The PDK used here is IHP SG13G2 with a modified .lib file: the timing, capacitance and power values were changed, while the .lef, .gds and wire RC files are unchanged. All results below are for the modified .lib, and differ from what the original PDK gives.

### src/rtl/orb_moment_accum.sv
// Streaming ORB intensity-centroid accumulator: m10/m01 over a circular patch mask.
// Define ORB_MOMENT_ROUND_EN to round half-up before the output shift.
module orb_moment_accum #(
  parameter int PIX_W     = 8,
  parameter int RADIUS    = 18,
  parameter int ACC_W     = 22,
  parameter int BIT_WIDTH = 12,
  parameter int SHIFT     = 10
) (
  input  logic                 clk,
  input  logic                 rst,
  input  logic                 ena,
  input  logic                 pix_valid,
  input  logic                 pix_sop,
  input  logic [PIX_W-1:0]     pix,
  output logic                 pix_ready,
  output logic                 out_valid,
  output logic [BIT_WIDTH-1:0] m10_abs,
  output logic [BIT_WIDTH-1:0] m01_abs,
  output logic                 m10_neg,
  output logic                 m01_neg
);

  localparam int SIDE = 2 * RADIUS + 1;
  localparam int CW   = $clog2(SIDE);
  localparam int XW   = CW + 1;
  localparam int PW   = XW + PIX_W + 1;

  localparam logic [CW-1:0] RC   = CW'(RADIUS);
  localparam logic [CW-1:0] LAST = CW'(2 * RADIUS);
  localparam logic [ACC_W:0] SAT = (ACC_W + 1)'((1 << BIT_WIDTH) - 1);
`ifdef ORB_MOMENT_ROUND_EN
  localparam logic [ACC_W:0] RND =
    (SHIFT > 0) ? ((ACC_W + 1)'(1) << (SHIFT > 0 ? SHIFT - 1 : 0)) : '0;
`endif

  typedef enum logic [1:0] {
    S_IDLE,
    S_ACCUM,
    S_FLUSH,
    S_OUT
  } state_t;

  function automatic int half_width(input int ay);
    int hw;
    hw = 0;
    for (int k = 0; k <= RADIUS; k++) begin
      if (k * k + ay * ay <= RADIUS * RADIUS) hw = k;
    end
    return hw;
  endfunction

  function automatic logic [BIT_WIDTH-1:0] scale(
    input logic signed [ACC_W-1:0] a
  );
    logic [ACC_W:0] m;
    m = {1'b0, a[ACC_W-1] ? -a : a};
`ifdef ORB_MOMENT_ROUND_EN
    m = m + RND;
`endif
    m = m >> SHIFT;
    return (m > SAT) ? SAT[BIT_WIDTH-1:0] : m[BIT_WIDTH-1:0];
  endfunction

  state_t r_state;
  state_t w_state_nx;

  logic [CW-1:0] r_col;
  logic [CW-1:0] r_row;

  logic                 r_s1_vld;
  logic                 r_s1_first;
  logic                 r_s1_last;
  logic signed [PW-1:0] r_s1_px;
  logic signed [PW-1:0] r_s1_py;

  logic signed [ACC_W-1:0] r_m10;
  logic signed [ACC_W-1:0] r_m01;

  logic                 r_ov;
  logic [BIT_WIDTH-1:0] r_a10;
  logic [BIT_WIDTH-1:0] r_a01;
  logic                 r_n10;
  logic                 r_n01;

  logic                 w_acc;
  logic                 w_take;
  logic                 w_last;
  logic [CW-1:0]        w_col;
  logic [CW-1:0]        w_row;
  logic [CW-1:0]        w_ax;
  logic [CW-1:0]        w_ay;
  logic                 w_in;
  logic signed [XW-1:0] w_x;
  logic signed [XW-1:0] w_y;
  logic signed [PW-1:0] w_xe;
  logic signed [PW-1:0] w_ye;
  logic signed [PW-1:0] w_pe;
  logic signed [PW-1:0] w_px;
  logic signed [PW-1:0] w_py;

  // Half-width of the circular mask for each |y|; rows past RADIUS never index it.
  logic [CW-1:0] w_hw [2**CW];
  for (genvar g = 0; g < 2**CW; g++) begin : g_hw
    localparam int HWV = half_width(g);
    assign w_hw[g] = HWV[CW-1:0];
  end

  assign pix_ready = ~rst & ((r_state == S_IDLE) | (r_state == S_ACCUM));
  assign w_acc     = pix_valid & pix_ready & ena;
  assign w_take    = w_acc & (pix_sop | (r_state == S_ACCUM));

  assign w_col  = pix_sop ? '0 : r_col;
  assign w_row  = pix_sop ? '0 : r_row;
  assign w_last = (r_state == S_ACCUM) & ~pix_sop &
                  (w_col == LAST) & (w_row == LAST);

  assign w_ax = (w_col >= RC) ? w_col - RC : RC - w_col;
  assign w_ay = (w_row >= RC) ? w_row - RC : RC - w_row;
  assign w_in = (w_ax <= w_hw[w_ay]);

  assign w_x  = $signed({1'b0, w_col}) - $signed({1'b0, RC});
  assign w_y  = $signed({1'b0, w_row}) - $signed({1'b0, RC});
  assign w_xe = PW'(w_x);
  assign w_ye = PW'(w_y);
  assign w_pe = $signed(PW'({1'b0, pix}));
  assign w_px = w_in ? w_xe * w_pe : '0;
  assign w_py = w_in ? w_ye * w_pe : '0;

  always_comb begin
    w_state_nx = r_state;
    case (r_state)
      S_IDLE:  if (w_acc && pix_sop) w_state_nx = S_ACCUM;
      S_ACCUM: if (w_take && w_last) w_state_nx = S_FLUSH;
      S_FLUSH: if (r_s1_last) w_state_nx = S_OUT;
      S_OUT:   w_state_nx = S_IDLE;
      default: w_state_nx = S_IDLE;
    endcase
  end

  always_ff @(posedge clk) begin
    if (rst) begin
      r_state <= S_IDLE;
      r_col   <= '0;
      r_row   <= '0;
    end else if (ena) begin
      r_state <= w_state_nx;
      if (w_take) begin
        if (w_col == LAST) begin
          r_col <= '0;
          r_row <= (w_row == LAST) ? '0 : w_row + 1'b1;
        end else begin
          r_col <= w_col + 1'b1;
          r_row <= w_row;
        end
      end
    end
  end

  always_ff @(posedge clk) begin
    if (rst) begin
      r_s1_vld   <= 1'b0;
      r_s1_first <= 1'b0;
      r_s1_last  <= 1'b0;
      r_s1_px    <= '0;
      r_s1_py    <= '0;
    end else if (ena) begin
      r_s1_vld   <= w_take;
      r_s1_first <= w_take & pix_sop;
      r_s1_last  <= w_take & w_last;
      if (w_take) begin
        r_s1_px <= w_px;
        r_s1_py <= w_py;
      end
    end
  end

  // The sop pixel loads rather than adds, discarding any abandoned patch.
  always_ff @(posedge clk) begin
    if (rst) begin
      r_m10 <= '0;
      r_m01 <= '0;
    end else if (ena && r_s1_vld) begin
      if (r_s1_first) begin
        r_m10 <= ACC_W'(r_s1_px);
        r_m01 <= ACC_W'(r_s1_py);
      end else begin
        r_m10 <= r_m10 + ACC_W'(r_s1_px);
        r_m01 <= r_m01 + ACC_W'(r_s1_py);
      end
    end
  end

  always_ff @(posedge clk) begin
    if (rst) begin
      r_ov  <= 1'b0;
      r_a10 <= '0;
      r_a01 <= '0;
      r_n10 <= 1'b0;
      r_n01 <= 1'b0;
    end else if (ena) begin
      r_ov <= (r_state == S_OUT);
      if (r_state == S_OUT) begin
        r_a10 <= scale(r_m10);
        r_a01 <= scale(r_m01);
        r_n10 <= r_m10[ACC_W-1];
        r_n01 <= r_m01[ACC_W-1];
      end
    end
  end

  assign out_valid = r_ov;
  assign m10_abs   = r_a10;
  assign m01_abs   = r_a01;
  assign m10_neg   = r_n10;
  assign m01_neg   = r_n01;

endmodule

### config.mk
export PLATFORM = ihp-sg13g2
export DESIGN_NAME = orb_moment_accum
export DESIGN_NICKNAME = d
export VERILOG_FILES = /design/src/rtl/orb_moment_accum.sv
export SDC_FILE = /design/constraint.sdc
export NUM_CORES = 1
export LEC_CHECK = 0
export BUFFER_PORTS_ARGS = -buffer_cell sg13g2_buf_2
export CAP_MARGIN = 25
export CORE_ASPECT_RATIO = 0.9
export CORE_MARGIN = 30
export CORE_UTILIZATION = 70
export DETAILED_ROUTE_END_ITERATION = 10
export GPL_TIMING_DRIVEN = 0
export HOLD_SLACK_MARGIN = 0.05
export LIB_FILES = /design/modified/sg13g2_stdcell_typ_1p20V_25C.lib
export MAX_ROUTING_LAYER = Metal4
export PLACE_DENSITY_LB_ADDON = 0.15
export SLEW_MARGIN = 20
export SYNTH_ARGS = -nofsm -noshare
export SYNTH_HDL_FRONTEND = slang
export SYNTH_SLANG_ARGS = --single-unit
### constraint.sdc
create_clock -name clk -period 6.2 [get_ports clk]
set_clock_uncertainty 0.1 [all_clocks]
set_input_delay 1.24 -clock clk [delete_from_list [all_inputs] [get_ports clk]]
set_output_delay 1.24 -clock clk [all_outputs]
set_load 0.05 [all_outputs]
### ihp-sg13g2_excerpts/config.mk
# Some lines of ihp-sg13g2/config.mk
# The design's config.mk overrides what is set with ?=.
export DONT_USE_CELLS += \
sg13g2_lgcp_1 \
sg13g2_sighold \
sg13g2_slgcp_1 \
sg13g2_dfrbp_2
export IO_PLACER_V ?= Metal2
export IO_PLACER_H ?= Metal3
export MIN_ROUTING_LAYER    ?= Metal2
export MAX_ROUTING_LAYER    ?= Metal5
### ihp-sg13g2_excerpts/tech.lef
# Some lines of ihp-sg13g2/lef/sg13g2_tech.lef
LAYER Metal1
  TYPE ROUTING ;
  DIRECTION HORIZONTAL ;
  PITCH 0.42 ;
  WIDTH 0.16 ;
END Metal1
LAYER Metal2
  TYPE ROUTING ;
  DIRECTION VERTICAL ;
  PITCH 0.48 ;
  WIDTH 0.20 ;
END Metal2
LAYER Metal3
  TYPE ROUTING ;
  DIRECTION HORIZONTAL ;
  PITCH 0.42 ;
  WIDTH 0.20 ;
END Metal3
LAYER Metal4
  TYPE ROUTING ;
  DIRECTION VERTICAL ;
  PITCH 0.48 ;
  WIDTH 0.20 ;
END Metal4
LAYER Metal5
  TYPE ROUTING ;
  DIRECTION HORIZONTAL ;
  PITCH 0.42 ;
  WIDTH 0.20 ;
END Metal5
# Some lines of ihp-sg13g2/lef/sg13g2_stdcell.lef
SITE CoreSite
  CLASS CORE ;
  SIZE 0.48 BY 3.78 ;
END CoreSite
### ihp-sg13g2_excerpts/setRC.tcl
# Some lines of ihp-sg13g2/setRC.tcl
# kohm/um and pF/um, for estimates until the routed wires are extracted.
set_layer_rc -layer Metal2 -resistance 2.53519E-03 -capacitance 1.69121E-04
set_layer_rc -layer Metal3 -resistance 1.54329E-03 -capacitance 1.82832E-04
set_layer_rc -layer Metal4 -resistance 6.31424E-04 -capacitance 1.66454E-04
set_layer_rc -layer Metal5 -resistance 6.84051E-04 -capacitance 8.57431E-05
set_wire_rc -signal -resistance 2.07259E-03 -capacitance 1.73072E-04
set_wire_rc -clock -resistance 2.48603E-03 -capacitance 1.44812E-04
### ihp-sg13g2_excerpts/modified/cells.lib
/* modified .lib: these are not the original PDK's values */
/* An excerpt, not the whole library; the values are the modified ones that the flow read. It holds,
   for a selection of cell families, the type with the most total area after synthesis (run 1). It
   also covers part of the worst setup path after layout (run 1). Delay tables are given for some
   arcs of that path, cut to the rows and columns near its slews and loads. Of an arc's conditions,
   only those that set its delay on the path are kept. Further tables are examples, with their first
   few index points only. Other cells, attributes and tables are omitted. */
/* /design/modified/sg13g2_stdcell_typ_1p20V_25C.lib (modified) */
library (sg13g2_stdcell_typ_1p20V_25C) {
  delay_model : table_lookup;
  capacitive_load_unit (1,pf);
  leakage_power_unit : "1pW";
  time_unit : "1ns";
  voltage_unit : "1V";
  input_threshold_pct_fall : 50;
  input_threshold_pct_rise : 50;
  nom_voltage : 1.2;
  output_threshold_pct_fall : 50;
  output_threshold_pct_rise : 50;
  slew_lower_threshold_pct_fall : 20;
  slew_lower_threshold_pct_rise : 20;
  slew_upper_threshold_pct_fall : 80;
  slew_upper_threshold_pct_rise : 80;
  power_lut_template (POWER_7x7ds1) {
    variable_1 : input_transition_time;
    variable_2 : total_output_net_capacitance;
  }
  lu_table_template (TIMING_DELAY_7x7ds1) {
    variable_1 : input_net_transition;
    variable_2 : total_output_net_capacitance;
  }
  power_lut_template (passive_POWER_7x1ds1) {
    variable_1 : input_transition_time;
  }
  cell (sg13g2_a21oi_1) {
    area : 9.072;
    cell_leakage_power : 66.3967;
    pin (Y) {
      direction : "output";
      function : "!((A1*A2)+B1)";
      max_capacitance : 0.3;
      timing () {
        related_pin : "A2";
        timing_sense : negative_unate;
        timing_type : combinational;
        cell_rise (TIMING_DELAY_7x7ds1) {
          index_1 ("0.0186, 0.0966, 0.174");
          index_2 ("0.001, 0.0234, 0.039");
          values ( \
            "0.036264, 0.123058, 0.182687", \
            "0.0548622, 0.14496, 0.204682", \
            "0.0660898, 0.163334, 0.223631" \
          );
        }
      }
    }
    pin (A1) {
      direction : "input";
      capacitance : 0.00328517;
      rise_capacitance : 0.00325465;
      fall_capacitance : 0.00331569;
    }
    pin (A2) {
      direction : "input";
      capacitance : 0.00332394;
      rise_capacitance : 0.00337444;
      fall_capacitance : 0.00327344;
    }
    pin (B1) {
      direction : "input";
      capacitance : 0.00313734;
      rise_capacitance : 0.00321419;
      fall_capacitance : 0.00306049;
    }
  }
  cell (sg13g2_and2_1) {
    area : 9.072;
    cell_leakage_power : 46.7874;
    pin (X) {
      direction : "output";
      function : "(A*B)";
      max_capacitance : 0.3;
      timing () {
        related_pin : "A";
        timing_sense : positive_unate;
        timing_type : combinational;
        cell_rise (TIMING_DELAY_7x7ds1) {
          index_1 ("0.0186, 0.0966");
          index_2 ("0.001, 0.0234");
          values ( \
            "0.0735902, 0.149941", \
            "0.109321, 0.186752" \
          );
        }
      }
    }
    pin (A) {
      direction : "input";
      capacitance : 0.00223745;
      rise_capacitance : 0.00223905;
      fall_capacitance : 0.00223585;
    }
    pin (B) {
      direction : "input";
      capacitance : 0.00223179;
      rise_capacitance : 0.00227876;
      fall_capacitance : 0.00218481;
    }
  }
  cell (sg13g2_buf_1) {
    area : 7.2576;
    cell_leakage_power : 43.0236;
    pin (X) {
      direction : "output";
      function : "A";
      max_capacitance : 0.3;
    }
    pin (A) {
      direction : "input";
      capacitance : 0.00244446;
      rise_capacitance : 0.00247615;
      fall_capacitance : 0.00241277;
    }
  }
  cell (sg13g2_buf_4) {
    area : 14.5152;
    pin (X) {
      direction : "output";
      function : "A";
      max_capacitance : 1.2;
      timing () {
        related_pin : "A";
        timing_sense : positive_unate;
        timing_type : combinational;
        cell_rise (TIMING_DELAY_7x7ds1) {
          index_1 ("0.0186, 0.0966, 0.174, 0.3294");
          index_2 ("0.001, 0.0936");
          values ( \
            "0.0680282, 0.140613", \
            "0.10806, 0.18178", \
            "0.136386, 0.212481", \
            "0.178575, 0.259821" \
          );
        }
      }
    }
    pin (A) {
      direction : "input";
      capacitance : 0.00399832;
      rise_capacitance : 0.00416794;
      fall_capacitance : 0.00382872;
    }
  }
  cell (sg13g2_dfrbpq_1) {
    area : 48.9888;
    cell_leakage_power : 183.786;
    pin (Q) {
      direction : "output";
      function : "IQ";
      max_capacitance : 0.3;
      timing () {
        related_pin : "CLK";
        timing_sense : non_unate;
        timing_type : rising_edge;
        cell_rise (TIMING_DELAY_7x7ds1) {
          index_1 ("0.0186, 0.0966, 0.174");
          index_2 ("0.001, 0.0234");
          values ( \
            "0.15006, 0.212694", \
            "0.186128, 0.249314", \
            "0.21077, 0.27384" \
          );
        }
      }
    }
    pin (CLK) {
      direction : "input";
      capacitance : 0.00235423;
      rise_capacitance : 0.00252395;
      fall_capacitance : 0.00215622;
      internal_power () {
        rise_power (passive_POWER_7x1ds1) {
          index_1 ("0.0186, 0.0966");
          values ( \
            "0.0111573, 0.0107671" \
          );
        }
      }
    }
    pin (D) {
      direction : "input";
      capacitance : 0.00120668;
      rise_capacitance : 0.0011981;
      fall_capacitance : 0.00121526;
    }
    pin (RESET_B) {
      direction : "input";
      capacitance : 0.00432366;
      rise_capacitance : 0.0043321;
      fall_capacitance : 0.00431662;
    }
    ff (IQ,IQN) {
      clear : "RESET_B'";
      clocked_on : "CLK";
      next_state : "D";
    }
  }
  cell (sg13g2_inv_1) {
    area : 5.4432;
    cell_leakage_power : 40.9521;
    pin (Y) {
      direction : "output";
      function : "!(A)";
      max_capacitance : 0.3;
      timing () {
        related_pin : "A";
        timing_sense : negative_unate;
        timing_type : combinational;
        cell_rise (TIMING_DELAY_7x7ds1) {
          index_1 ("0.0186, 0.0966");
          index_2 ("0.001, 0.0234");
          values ( \
            "0.0160405, 0.0662196", \
            "0.0310701, 0.0993556" \
          );
        }
      }
    }
    pin (A) {
      direction : "input";
      capacitance : 0.00318287;
      rise_capacitance : 0.00324031;
      fall_capacitance : 0.00312544;
    }
  }
  cell (sg13g2_mux2_1) {
    area : 18.144;
    cell_leakage_power : 130.56;
    pin (X) {
      direction : "output";
      function : "(!S*A0)+(S*A1)";
      max_capacitance : 0.3;
      timing () {
        related_pin : "A0";
        timing_sense : positive_unate;
        timing_type : combinational;
        cell_rise (TIMING_DELAY_7x7ds1) {
          index_1 ("0.0186, 0.0966");
          index_2 ("0.001, 0.0234, 0.039");
          values ( \
            "0.0738744, 0.139909, 0.181417", \
            "0.107082, 0.173428, 0.215026" \
          );
        }
      }
    }
    pin (A0) {
      direction : "input";
      capacitance : 0.00322544;
      rise_capacitance : 0.00327469;
      fall_capacitance : 0.00317617;
    }
    pin (A1) {
      direction : "input";
      capacitance : 0.00334615;
      rise_capacitance : 0.0033952;
      fall_capacitance : 0.00329709;
    }
    pin (S) {
      direction : "input";
      capacitance : 0.00585836;
      rise_capacitance : 0.00591204;
      fall_capacitance : 0.00580467;
    }
  }
  cell (sg13g2_nand2_1) {
    area : 7.2576;
    cell_leakage_power : 30.8733;
    pin (Y) {
      direction : "output";
      function : "!(A*B)";
      max_capacitance : 0.3;
    }
    pin (A) {
      direction : "input";
      capacitance : 0.00242418;
      rise_capacitance : 0.00245922;
      fall_capacitance : 0.00238914;
    }
    pin (B) {
      direction : "input";
      capacitance : 0.00250162;
      rise_capacitance : 0.00260067;
      fall_capacitance : 0.00240257;
    }
  }
  cell (sg13g2_nand3_1) {
    area : 9.072;
    pin (Y) {
      direction : "output";
      function : "!(A*B*C)";
      max_capacitance : 0.3;
      timing () {
        related_pin : "B";
        timing_sense : negative_unate;
        timing_type : combinational;
        cell_fall (TIMING_DELAY_7x7ds1) {
          index_1 ("0.174, 0.3294");
          index_2 ("0.001, 0.0234");
          values ( \
            "0.109938, 0.290257", \
            "0.136278, 0.351721" \
          );
        }
      }
    }
    pin (A) {
      direction : "input";
      capacitance : 0.00241901;
      rise_capacitance : 0.00244922;
      fall_capacitance : 0.00238879;
    }
    pin (B) {
      direction : "input";
      capacitance : 0.00252797;
      rise_capacitance : 0.00261652;
      fall_capacitance : 0.00243942;
    }
    pin (C) {
      direction : "input";
      capacitance : 0.0025025;
      rise_capacitance : 0.00260421;
      fall_capacitance : 0.0024008;
    }
  }
  cell (sg13g2_nor2_1) {
    area : 7.2576;
    cell_leakage_power : 55.5587;
    pin (Y) {
      direction : "output";
      function : "!(A+B)";
      max_capacitance : 0.3;
      internal_power () {
        related_pin : "B";
        rise_power (POWER_7x7ds1) {
          index_1 ("0.0186, 0.0966");
          index_2 ("0.001, 0.0234, 0.039");
          values ( \
            "0.00334937, 0.00397583, 0.00397959", \
            "0.00322429, 0.00359603, 0.00364929" \
          );
        }
      }
    }
    pin (A) {
      direction : "input";
      capacitance : 0.0035576;
      rise_capacitance : 0.00352425;
      fall_capacitance : 0.00359094;
    }
    pin (B) {
      direction : "input";
      capacitance : 0.0034153;
      rise_capacitance : 0.00350154;
      fall_capacitance : 0.00332905;
    }
  }
  cell (sg13g2_nor2b_1) {
    area : 9.072;
    pin (Y) {
      direction : "output";
      function : "!(A+!B_N)";
      max_capacitance : 0.3;
      timing () {
        related_pin : "A";
        timing_sense : negative_unate;
        timing_type : combinational;
        cell_fall (TIMING_DELAY_7x7ds1) {
          index_1 ("0.0186, 0.0966");
          index_2 ("0.001, 0.0234, 0.039");
          values ( \
            "0.0238327, 0.0803466, 0.11795", \
            "0.0469563, 0.130569, 0.171438" \
          );
        }
      }
    }
    pin (A) {
      direction : "input";
      capacitance : 0.00342047;
      rise_capacitance : 0.00350693;
      fall_capacitance : 0.00333401;
    }
    pin (B_N) {
      direction : "input";
      capacitance : 0.00265114;
      rise_capacitance : 0.00268647;
      fall_capacitance : 0.00261582;
    }
  }
  cell (sg13g2_o21ai_1) {
    area : 9.072;
    cell_leakage_power : 86.1152;
    pin (Y) {
      direction : "output";
      function : "!((A1+A2)*B1)";
      max_capacitance : 0.3;
      timing () {
        related_pin : "B1";
        timing_sense : negative_unate;
        timing_type : combinational;
        when : "(!A1 * A2)";
        cell_rise (TIMING_DELAY_7x7ds1) {
          index_1 ("0.0186, 0.0966");
          index_2 ("0.001, 0.0234");
          values ( \
            "0.0264734, 0.104902", \
            "0.0504919, 0.148729" \
          );
        }
      }
      internal_power () {
        related_pin : "B1";
        rise_power (POWER_7x7ds1) {
          index_1 ("0.0186, 0.0966");
          index_2 ("0.001, 0.0234, 0.039");
          values ( \
            "0.00220946, 0.00287948, 0.00286953", \
            "0.00200937, 0.00257155, 0.00262239" \
          );
        }
      }
    }
    pin (A1) {
      direction : "input";
      capacitance : 0.0032704;
      rise_capacitance : 0.00336025;
      fall_capacitance : 0.00318055;
    }
    pin (A2) {
      direction : "input";
      capacitance : 0.00324038;
      rise_capacitance : 0.00342171;
      fall_capacitance : 0.00305905;
    }
    pin (B1) {
      direction : "input";
      capacitance : 0.00311334;
      rise_capacitance : 0.00320063;
      fall_capacitance : 0.00302605;
    }
  }
  cell (sg13g2_or2_1) {
    area : 9.072;
    cell_leakage_power : 75.8307;
    pin (X) {
      direction : "output";
      function : "(A+B)";
      max_capacitance : 0.3;
      timing () {
        related_pin : "A";
        timing_sense : positive_unate;
        timing_type : combinational;
        cell_rise (TIMING_DELAY_7x7ds1) {
          index_1 ("0.0186, 0.0966");
          index_2 ("0.001, 0.0234, 0.039");
          values ( \
            "0.0496027, 0.10766, 0.145881", \
            "0.0823068, 0.140825, 0.179092" \
          );
        }
      }
    }
    pin (A) {
      direction : "input";
      capacitance : 0.00202437;
      rise_capacitance : 0.00201663;
      fall_capacitance : 0.00203212;
    }
    pin (B) {
      direction : "input";
      capacitance : 0.00188364;
      rise_capacitance : 0.00192615;
      fall_capacitance : 0.00184112;
    }
  }
  cell (sg13g2_tiehi) {
    area : 7.2576;
    cell_leakage_power : 25.5491;
    pin (L_HI) {
      direction : "output";
      function : "1";
    }
  }
  cell (sg13g2_xnor2_1) {
    area : 14.5152;
    cell_leakage_power : 70.1161;
    pin (Y) {
      direction : "output";
      function : "!(A^B)";
      max_capacitance : 0.3;
      timing () {
        related_pin : "A";
        timing_sense : non_unate;
        timing_type : combinational;
        cell_rise (TIMING_DELAY_7x7ds1) {
          index_1 ("0.0186, 0.0966, 0.174");
          index_2 ("0.001, 0.0234, 0.039");
          values ( \
            "0.056028, 0.192007, 0.284637", \
            "0.0843959, 0.22514, 0.318145", \
            "0.102019, 0.253758, 0.347566" \
          );
        }
      }
    }
    pin (A) {
      direction : "input";
      capacitance : 0.00460987;
      rise_capacitance : 0.00463708;
      fall_capacitance : 0.00458265;
    }
    pin (B) {
      direction : "input";
      capacitance : 0.00417241;
      rise_capacitance : 0.00418988;
      fall_capacitance : 0.00415495;
    }
  }
}
Results with the modified .lib:
The excerpt's cells in the synthesized netlist (run 1) --
Instances and area:
- dfrbpq_1 | number 117, total area 5731.7 um^2
- nor2_1 | number 285, total area 2068.4 um^2
- o21ai_1 | number 218, total area 1977.7 um^2
- a21oi_1 | number 210, total area 1905.1 um^2
- xnor2_1 | number 111, total area 1611.2 um^2
- buf_1 | number 219, total area 1589.4 um^2
- nand2_1 | number 205, total area 1487.8 um^2
- nand3_1 | number 76, total area 689.5 um^2
- mux2_1 | number 29, total area 526.2 um^2
- and2_1 | number 57, total area 517.1 um^2
- inv_1 | number 76, total area 413.7 um^2
- nor2b_1 | number 33, total area 299.4 um^2
- or2_1 | number 33, total area 299.4 um^2
- buf_4 | number 20, total area 290.3 um^2
- tiehi | number 1, total area 7.3 um^2
- types not in the excerpt (22) | number 573, total area 6821.6 um^2
- all cells | number 2263, total area 26235.7 um^2

Worst setup path after layout (run 1), arc by arc --
Extracted parasitics: loads include the wires, and delays are computed at the effective capacitance, not at the whole load.
Launch: kind input port to flip-flop, arrival at the input port 1.2400 ns
Arcs:
- buf_4 | pins A -> X, edge in and out rise -> rise, wire delay to the input 0.0001 ns, input slew 0.0002 ns, output load 0.0152 pF, arc delay 0.0695 ns, arrival at the output 1.3096 ns
- buf_1 | pins A -> X, edge in and out rise -> rise, wire delay to the input 0.0001 ns, input slew 0.0298 ns, output load 0.0507 pF, arc delay 0.1880 ns, arrival at the output 1.4977 ns
- buf_4 | pins A -> X, edge in and out rise -> rise, wire delay to the input 0.0010 ns, input slew 0.2025 ns, output load 0.0146 pF, arc delay 0.1554 ns, arrival at the output 1.6540 ns
- buf_1 | pins A -> X, edge in and out rise -> rise, wire delay to the input 0.0002 ns, input slew 0.0383 ns, output load 0.0565 pF, arc delay 0.2066 ns, arrival at the output 1.8608 ns
- buf_4 | pins A -> X, edge in and out rise -> rise, wire delay to the input 0.0002 ns, input slew 0.2250 ns, output load 0.0125 pF, arc delay 0.1599 ns, arrival at the output 2.0209 ns
- buf_1 | pins A -> X, edge in and out rise -> rise, wire delay to the input 0.0001 ns, input slew 0.0378 ns, output load 0.0645 pF, arc delay 0.2273 ns, arrival at the output 2.2483 ns
- buf_4 | pins A -> X, edge in and out rise -> rise, wire delay to the input 0.0004 ns, input slew 0.2560 ns, output load 0.0227 pF, arc delay 0.1771 ns, arrival at the output 2.4258 ns
- buf_1 | pins A -> X, edge in and out rise -> rise, wire delay to the input 0.0001 ns, input slew 0.0467 ns, output load 0.0676 pF, arc delay 0.2392 ns, arrival at the output 2.6650 ns
- buf_4 | pins A -> X, edge in and out rise -> rise, wire delay to the input 0.0026 ns, input slew 0.2680 ns, output load 0.0165 pF, arc delay 0.1751 ns, arrival at the output 2.8427 ns
- buf_1 | pins A -> X, edge in and out rise -> rise, wire delay to the input 0.0002 ns, input slew 0.0426 ns, output load 0.0458 pF, arc delay 0.1804 ns, arrival at the output 3.0232 ns
- buf_2 | pins A -> X, edge in and out rise -> rise, wire delay to the input 0.0005 ns, input slew 0.1837 ns, output load 0.0202 pF, arc delay 0.1444 ns, arrival at the output 3.1681 ns
- buf_1 | pins A -> X, edge in and out rise -> rise, wire delay to the input 0.0001 ns, input slew 0.0536 ns, output load 0.0476 pF, arc delay 0.1897 ns, arrival at the output 3.3579 ns
- (+4 left out)
- nand2b_1 | pins B -> Y, edge in and out rise -> fall, wire delay to the input 0.0001 ns, input slew 0.0807 ns, output load 0.0044 pF, arc delay 0.0824 ns, arrival at the output 3.9877 ns
- a21oi_1 | pins A2 -> Y, edge in and out fall -> rise, wire delay to the input 0.0000 ns, input slew 0.0510 ns, output load 0.0041 pF, arc delay 0.0562 ns, arrival at the output 4.0440 ns
- nor2b_1 | pins A -> Y, edge in and out rise -> fall, wire delay to the input 0.0000 ns, input slew 0.0422 ns, output load 0.0076 pF, arc delay 0.0499 ns, arrival at the output 4.0939 ns
- o21ai_1 | pins B1 -> Y, edge in and out fall -> rise, wire delay to the input 0.0001 ns, input slew 0.0402 ns, output load 0.0027 pF, arc delay 0.0395 ns, arrival at the output 4.1334 ns
- and2_1 | pins A -> X, edge in and out rise -> rise, wire delay to the input 0.0000 ns, input slew 0.0666 ns, output load 0.0036 pF, arc delay 0.1045 ns, arrival at the output 4.2379 ns
- buf_1 | pins A -> X, edge in and out rise -> rise, wire delay to the input 0.0000 ns, input slew 0.0329 ns, output load 0.0099 pF, arc delay 0.0786 ns, arrival at the output 4.3166 ns
- buf_1 | pins A -> X, edge in and out rise -> rise, wire delay to the input 0.0001 ns, input slew 0.0471 ns, output load 0.0144 pF, arc delay 0.0971 ns, arrival at the output 4.4138 ns
- buf_1 | pins A -> X, edge in and out rise -> rise, wire delay to the input 0.0002 ns, input slew 0.0643 ns, output load 0.0489 pF, arc delay 0.1975 ns, arrival at the output 4.6116 ns
- buf_2 | pins A -> X, edge in and out rise -> rise, wire delay to the input 0.0004 ns, input slew 0.1958 ns, output load 0.0272 pF, arc delay 0.1577 ns, arrival at the output 4.7697 ns
- buf_1 | pins A -> X, edge in and out rise -> rise, wire delay to the input 0.0001 ns, input slew 0.0664 ns, output load 0.0608 pF, arc delay 0.2288 ns, arrival at the output 4.9986 ns
- nand3_1 | pins B -> Y, edge in and out rise -> fall, wire delay to the input 0.0004 ns, input slew 0.2416 ns, output load 0.0051 pF, arc delay 0.1573 ns, arrival at the output 5.1564 ns
- a21oi_1 | pins A2 -> Y, edge in and out fall -> rise, wire delay to the input 0.0000 ns, input slew 0.1042 ns, output load 0.0017 pF, arc delay 0.0587 ns, arrival at the output 5.2152 ns
End of the path: arrival 5.2152 ns, data required time 6.3413 ns, setup slack 1.1261 ns

Results with the modified .lib:
==> results of run 1 <==
logic make-up after synthesis:
family	after synthesis	synth area share
simple gates	966	0.3185
compound gates	605	0.2332
xor+xnor	168	0.09295
buf+inv	377	0.1166
other cells	1	0.0002766
mux	29	0.02006
flops	117	0.2185
path summary, 6_finish.rpt:
| kind | slack (ps) | start | cells past startpoint | to |
|---|---|---|---|---|
| min | 170 | m01_abs[6] | 2 | m01_abs[6] |
| max | 1130 | pix_sop | 28 | r_s1_px[7] |
| min reg2reg | 170 | m01_abs[6] | 2 | m01_abs[6] |
| max reg2reg | 2520 | r_row[2] | 25 | r_s1_py[13] |
sequential cells by signal (all words and copies together) (netlist names):
name / count
r_s1_vld: 1
r_s1_last: 1
m01_abs: 12
r_state: 2
r_s1_px: 14
m10_neg: 1
r_s1_first: 1
r_row: 6
r_m10: 22
r_m01: 22
m10_abs: 12
m01_neg: 1
out_valid: 1
r_s1_py: 15
r_col: 6
power by group through the flow:
stage / Sequential (uW) / Combinational [uW] / Clock [uW]
floorplan: 1040 / 534 / 0
CTS: 1040 / 667 / 1650
detailed placement: 1050 / 664 / 0
global route: 1040 / 738 / 1700
global placement: 1040 / 627 / 0
finish: 1040 / 681 / 1660
metal layers:
layer | up-vias | share of wire | GRT usage
Metal1 | 8360 | - | -
Metal2 | 8131 | 0.42 | 0.3635
Metal3 | 1737 | 0.40 | 0.2067
Metal5 | - | 0 | -
Metal4 | 0 | 0.18 | 0.04974
cell type report:
type	count	area, um2	share of cell area
inverters	76	413.7	0.01382
tie cells	117	849.1	0.02836
clock buffers	60	1584	0.05291
plain buffers	301	2645	0.08836
multi-input cells	1768	17440	0.5825
flip-flops and latches	117	5732	0.1915
repair buffers	168	1274	0.04255
worst max-delay path: cells and delay by family:
family,cells,cell delay [ps]
simple gates,4,390
buf+inv,19,3250
compound gates,5,350
stage by stage:
| stage | worst slack, ps | total power, uW | area (um2) | cells |
|---|---|---|---|---|
| CTS | 1301 | 3358 | 29940 | 2607 |
| detailed placement | 954.7 | 1709 | 28350 | 2547 |
| global route | 974.9 | 3475 | 29940 | 2607 |
| floorplan | 2582 | 1579 | 27080 | 2379 |
| finish | 1126 | 3378 | 29940 | 2607 |
| global placement | 2201 | 1672 | 27350 | 2409 |
cell usage in the layout, fill, tap and decap left out, types with 21 or more instances in the layout:
cell type	netlist	final
nor2b_1	33	33
nor4_1	30	30
nor3_1	84	84
buf_1	219	368
or2_1	33	33
or3_1	21	21
a21oi_1	210	210
buf_2	51	81
nand3_1	76	76
nand2b_1	49	49
and2_1	57	57
a221oi_1	55	55
buf_8	9	42
xor2_1	57	57
tiehi	1	117
nand4_1	31	31
nor2_1	285	285
dfrbpq_1	117	117
a22oi_1	62	62
o21ai_1	218	218
a21o_1	59	59
mux2_1	29	29
nand2_1	205	205
xnor2_1	111	111
inv_1	76	76
==> results.yml, run 1 <==
sta:
  worst_slew_margin_rel: 0.7539
  fmax_mhz: 197.1
  drv_fanout: 1
  worst_pin_slew_ps: 617.1
  fin_tns_setup_ps: 0
  fin_crit_ps: 5074
  setup_viol: 0
  hold_ws_ps: 172.1
  final_hold_viol_count: 0
  rsz0062_at_grt: "false"
  finalCritPeriodShare: 0.8184
  drv_slew: 0
routing:
  routed_via_density: 6.992
  route.metal3.wl_um: 29580
  drc: 0
  drt_pass1_iterations: 5
  vias: 18228
  wl_metal2_um: 31370
  drt_iter0_drc: 1781
  ant_nets: 0
  dr_wl_metal4_um: 13530
  wl_per_cell_um: 28.57
  drt-total-wl_um: 74480
clock_tree:
  clock_path_buffers: 3
  root_buffer: "buf_8"
  ctsHtreeMaxLevel: 5
  cts_setup_buffers: 0
  cts_buffers: 49
  clock_sinks: 117
  path_clk_slew_ps: 20
  insertion_delay_ps: 360
  hold_buffers: 0
  cts_resized: 0
  cts_tree: "done"
cells_and_area:
  drive_gt1_frac: 0.06828
  area_growth_pct: 14.10
  fillers: 1628
  final_core_util: 0.8107
  nets: 2611
  n_antenna_cell: 0
power_and_ir_drop:
  p_sw_uw: 668.5
  pwr-share-clk: 0.491
  p_leak_uw: 0.2819
  seqPwrFrac: 0.307
  internal_power_uw: 2710
  ir_drop_uv: 4786
  combPwrFrac: 0.201
  power.density_nw_per_um2: 112.8
  p_sw_frac: 0.1979
yosys:
  avgSynthCellArea_um2: 11.59
  synth_seq_cells: 117
  ys_top_cells_by_count: "nor2_1 (285), buf_1 (219), o21ai_1 (218), a21oi_1 (210), nand2_1 (205)"
  synth_top_area_cell: "dfrbpq_1"
  synth.distinct_cells: 37
  synth_cells: 2263
  synth_top_area_frac: 0.2185
  netlist_area_um2: 26240
  ys.flop_type: "dfrbpq_1"
  synth_most_common_cell: "nor2_1"
  ys_warn_count: 1
  ys_seq_area_frac: 0.2185
  synth_area_leaders: "dfrbpq_1 (22%), nor2_1 (7.9%), o21ai_1 (7.5%)"
global_routing:
  antenna_found_initial: 0
  gr-total-overflow: 0
  grt_usage: 0.2067
  grt_pass1_wl_um: 113300
  grt_pass1_vias: 16736
  grt_start_max_net_pins: 17
status:
  violations: "max-fanout violations"
  status: "complete, but fails checks"
setup_path:
  cp.arrival_ps: 5220
  critPathMaxFanout: 8
  start_kind: "input port"
  cpMostUsedCell: "buf_1"
  max_stage_delay_ps: 240
  end_kind: "flip-flop"
  crit_slowest_cell: "buf_1"
  cp.required_ps: 6340
  path_class: "in -> reg"
job:
  cap_viol_max_count: 0
placed_design:
  port_buffers: 30
  post-dp-hpwl_um: 57060
  finalWeightedCongestion: 0.7091
floorplan:
  core_um2: 36930
  die_h_um: 243.7
  dieWidth_um: 264.1
  initial_core_util: 0.7105
  row_count: 48
  die_area_um2: 64350
  io_pins: 41
  well_tap_count: 0
min_path:
  min_path_type: "reg -> reg"
(Power assumes the default switching activity.)
==> inputs of run 2 (changes only) <==
--- a/config.mk
+++ b/config.mk
@@ -9,7 +9,7 @@
 export CAP_MARGIN = 25
 export CORE_ASPECT_RATIO = 0.9
 export CORE_MARGIN = 30
-export CORE_UTILIZATION = 70
+export CORE_UTILIZATION = 59
 export DETAILED_ROUTE_END_ITERATION = 10
 export GPL_TIMING_DRIVEN = 0
 export HOLD_SLACK_MARGIN = 0.05
==> constraint.sdc (replaced) <==
create_clock -name clk -period 4.2 [get_ports clk]
set_clock_uncertainty 0.1 [all_clocks]
set_input_delay 0.84 -clock clk [delete_from_list [all_inputs] [get_ports clk]]
set_output_delay 0.84 -clock clk [all_outputs]
set_load 0.05 [all_outputs]
Results with the modified .lib:
==> run 2 against run 1 <==
Against the previous run: the flow still finishes with violations (max-fanout violations); hold slack got worse by 2.9 ps; via count fell by 4.2%; sequential share of layout area barely moved; cell area rose by 0.18%; global-route usage fell by 3.0 points; critical path depth did not move; first-iteration DRC count rose by 7.4%; wire length fell by 1.2%; combinational power rose by 50%; register-to-register slack got worse by 2000 ps; sequential power rose by 47%.
==> results.yml, run 2 (synthesis gave the netlist of run 1 again) <==
status:
  status: "complete, but fails checks"
  violations: "max-fanout violations"
floorplan:
  core_um2: 43590
  die_area_um2: 73410
  dieWidth_um: 282.3
  row_count: 52
  io_pins: 41
  die_h_um: 260.1
  well_tap_count: 0
  initial_core_util: 0.6019
setup_path:
  start_kind: "input port"
  cp.required_ps: 4340
  critPathMaxFanout: 8
  critPathTopFamily: "buffers and inverters"
  max_stage_delay_ps: 190
  cp.arrival_ps: 4200
  path_class: "in -> reg"
  end_kind: "flip-flop"
  cpMostUsedCell: "buf_2"
  crit_slowest_cell: "buf_1"
  critPathBufInv: 16
routing:
  drt_iter0_drc: 1913
  wl_per_cell_um: 28.19
  top_layer: "Metal4"
  wl_metal2_um: 31500
  drt_pass1_iterations: 5
  route.metal3.wl_um: 35170
  dr_wl_metal4_um: 6900
  vias: 17471
  routed_via_density: 6.694
  drc: 0
  drt-total-wl_um: 73570
  ant_nets: 0
power_and_ir_drop:
  internal_power_uw: 4004
  seqPwrFrac: 0.305
  combPwrFrac: 0.203
  p_sw_frac: 0.2019
  power.density_nw_per_um2: 167.3
  p_leak_uw: 0.4488
  p_sw_uw: 1013
  ir_drop_uv: 5485
  pwr-share-clk: 0.491
job:
  cap_viol_max_count: 0
clock_tree:
  insertion_delay_ps: 370
  path_clk_slew_ps: 20
  root_buffer: "buf_8"
  clock_sinks: 117
  hold_buffers: 0
  ctsHtreeMaxLevel: 5
  clock_path_buffers: 3
  cts_buffers: 49
  cts_tree: "done"
sta:
  fin_tns_setup_ps: 0
  rsz0062_at_grt: "false"
  setup_viol: 0
  final_hold_viol_count: 0
  worst_pin_slew_ps: 600.0
  finalCritPeriodShare: 0.9679
  worst_slew_margin_rel: 0.7607
  hold_ws_ps: 169.3
  fmax_mhz: 246.0
  drv_slew: 0
  fin_crit_ps: 4065
  drv_fanout: 1
global_routing:
  antenna_found_initial: 0
  grt_start_max_net_pins: 17
  gr-total-overflow: 0
  grt_pass1_wl_um: 112800
  grt_usage: 0.1764
  grt_pass1_vias: 16459
placed_design:
  post-dp-hpwl_um: 59070
  port_buffers: 30
  post_dp_cell_area_um2: 28350
  finalWeightedCongestion: 0.7473
  dp_cells: 2547
cells_and_area:
  drive_gt1_frac: 0.07126
  final_common_cell: "buf_1"
  layout_common_cells: "buf_1 (366), nor2_1 (284), o21ai_1 (218), a21oi_1 (210), nand2_1 (205)"
  top_regs: "r_m01 (22), r_m10 (22), r_s1_py (15)"
  n_antenna_cell: 0
  design_area_um2: 29990
  nets: 2614
  area_growth_pct: 14.30
  stdcell_count: 2610
  fillers: 2295
min_path:
  min_path_type: "reg -> reg"
-- run 2: layout make-up --
cell class / instances / area (um2) / area share
Multi-Input combinational cell: 1768 / 17460 / 0.5822
Inverter: 76 / 413.7 / 0.01379
Timing Repair Buffer: 171 / 1305 / 0.04350
Clock buffer: 60 / 1584 / 0.05282
Tie cell: 117 / 849.1 / 0.02831
Sequential cell: 117 / 5732 / 0.1911
Buffer: 301 / 2645 / 0.08821
-- run 2: power by group through the flow --
stage               combinational, uW  sequential, uW  clock (uW)
floorplan                         788            1540           0
CTS                               997            1530        2450
detailed placement                992            1540           0
global route                     1100            1530        2530
finish                           1020            1530        2460
global placement                  938            1540           0
-- run 2: worst paths after layout --
check                           slack (ps)      from  depth (start not counted)           to
worst max register to register         500  r_row[2]                         25  r_s1_py[15]
worst min register to register         170   m10_neg                          2      m10_neg
worst max-delay path                   130   pix_sop                         28   r_s1_px[7]
worst min-delay path                   170   m10_neg                          2      m10_neg
-- run 2: metal layers --
metal,vias up,global-route usage
Metal1,8354,-
Metal5,-,-
Metal2,7828,0.2906
Metal3,1289,0.2213
Metal4,0,0.005715
-- run 2: stage by stage --
step                utilization  worst slack, ps  total power [uW]
global route             0.6880           0.7607              5154
CTS                      0.6869            31.73              4983
floorplan                     -            981.8              2331
detailed placement       0.6505           -543.2              2535
global placement         0.6275            495.6              2481
finish                   0.6880            134.9              5017
-- run 2: timing repair --
action                     4_1_cts  5_1_grt
gates resized for setup          3        5
pin swaps                        0        3
setup buffers                    0        3
setup endpoints to repair       12       15
-- run 2: tightest hold or removal path, delay by kind of cell, from the launching register on --
| family | cells | cell delay (ps) |
|---|---|---|
| flops | 1 | 160 |
| simple gates | 1 | 40 |
| compound gates | 1 | 30 |
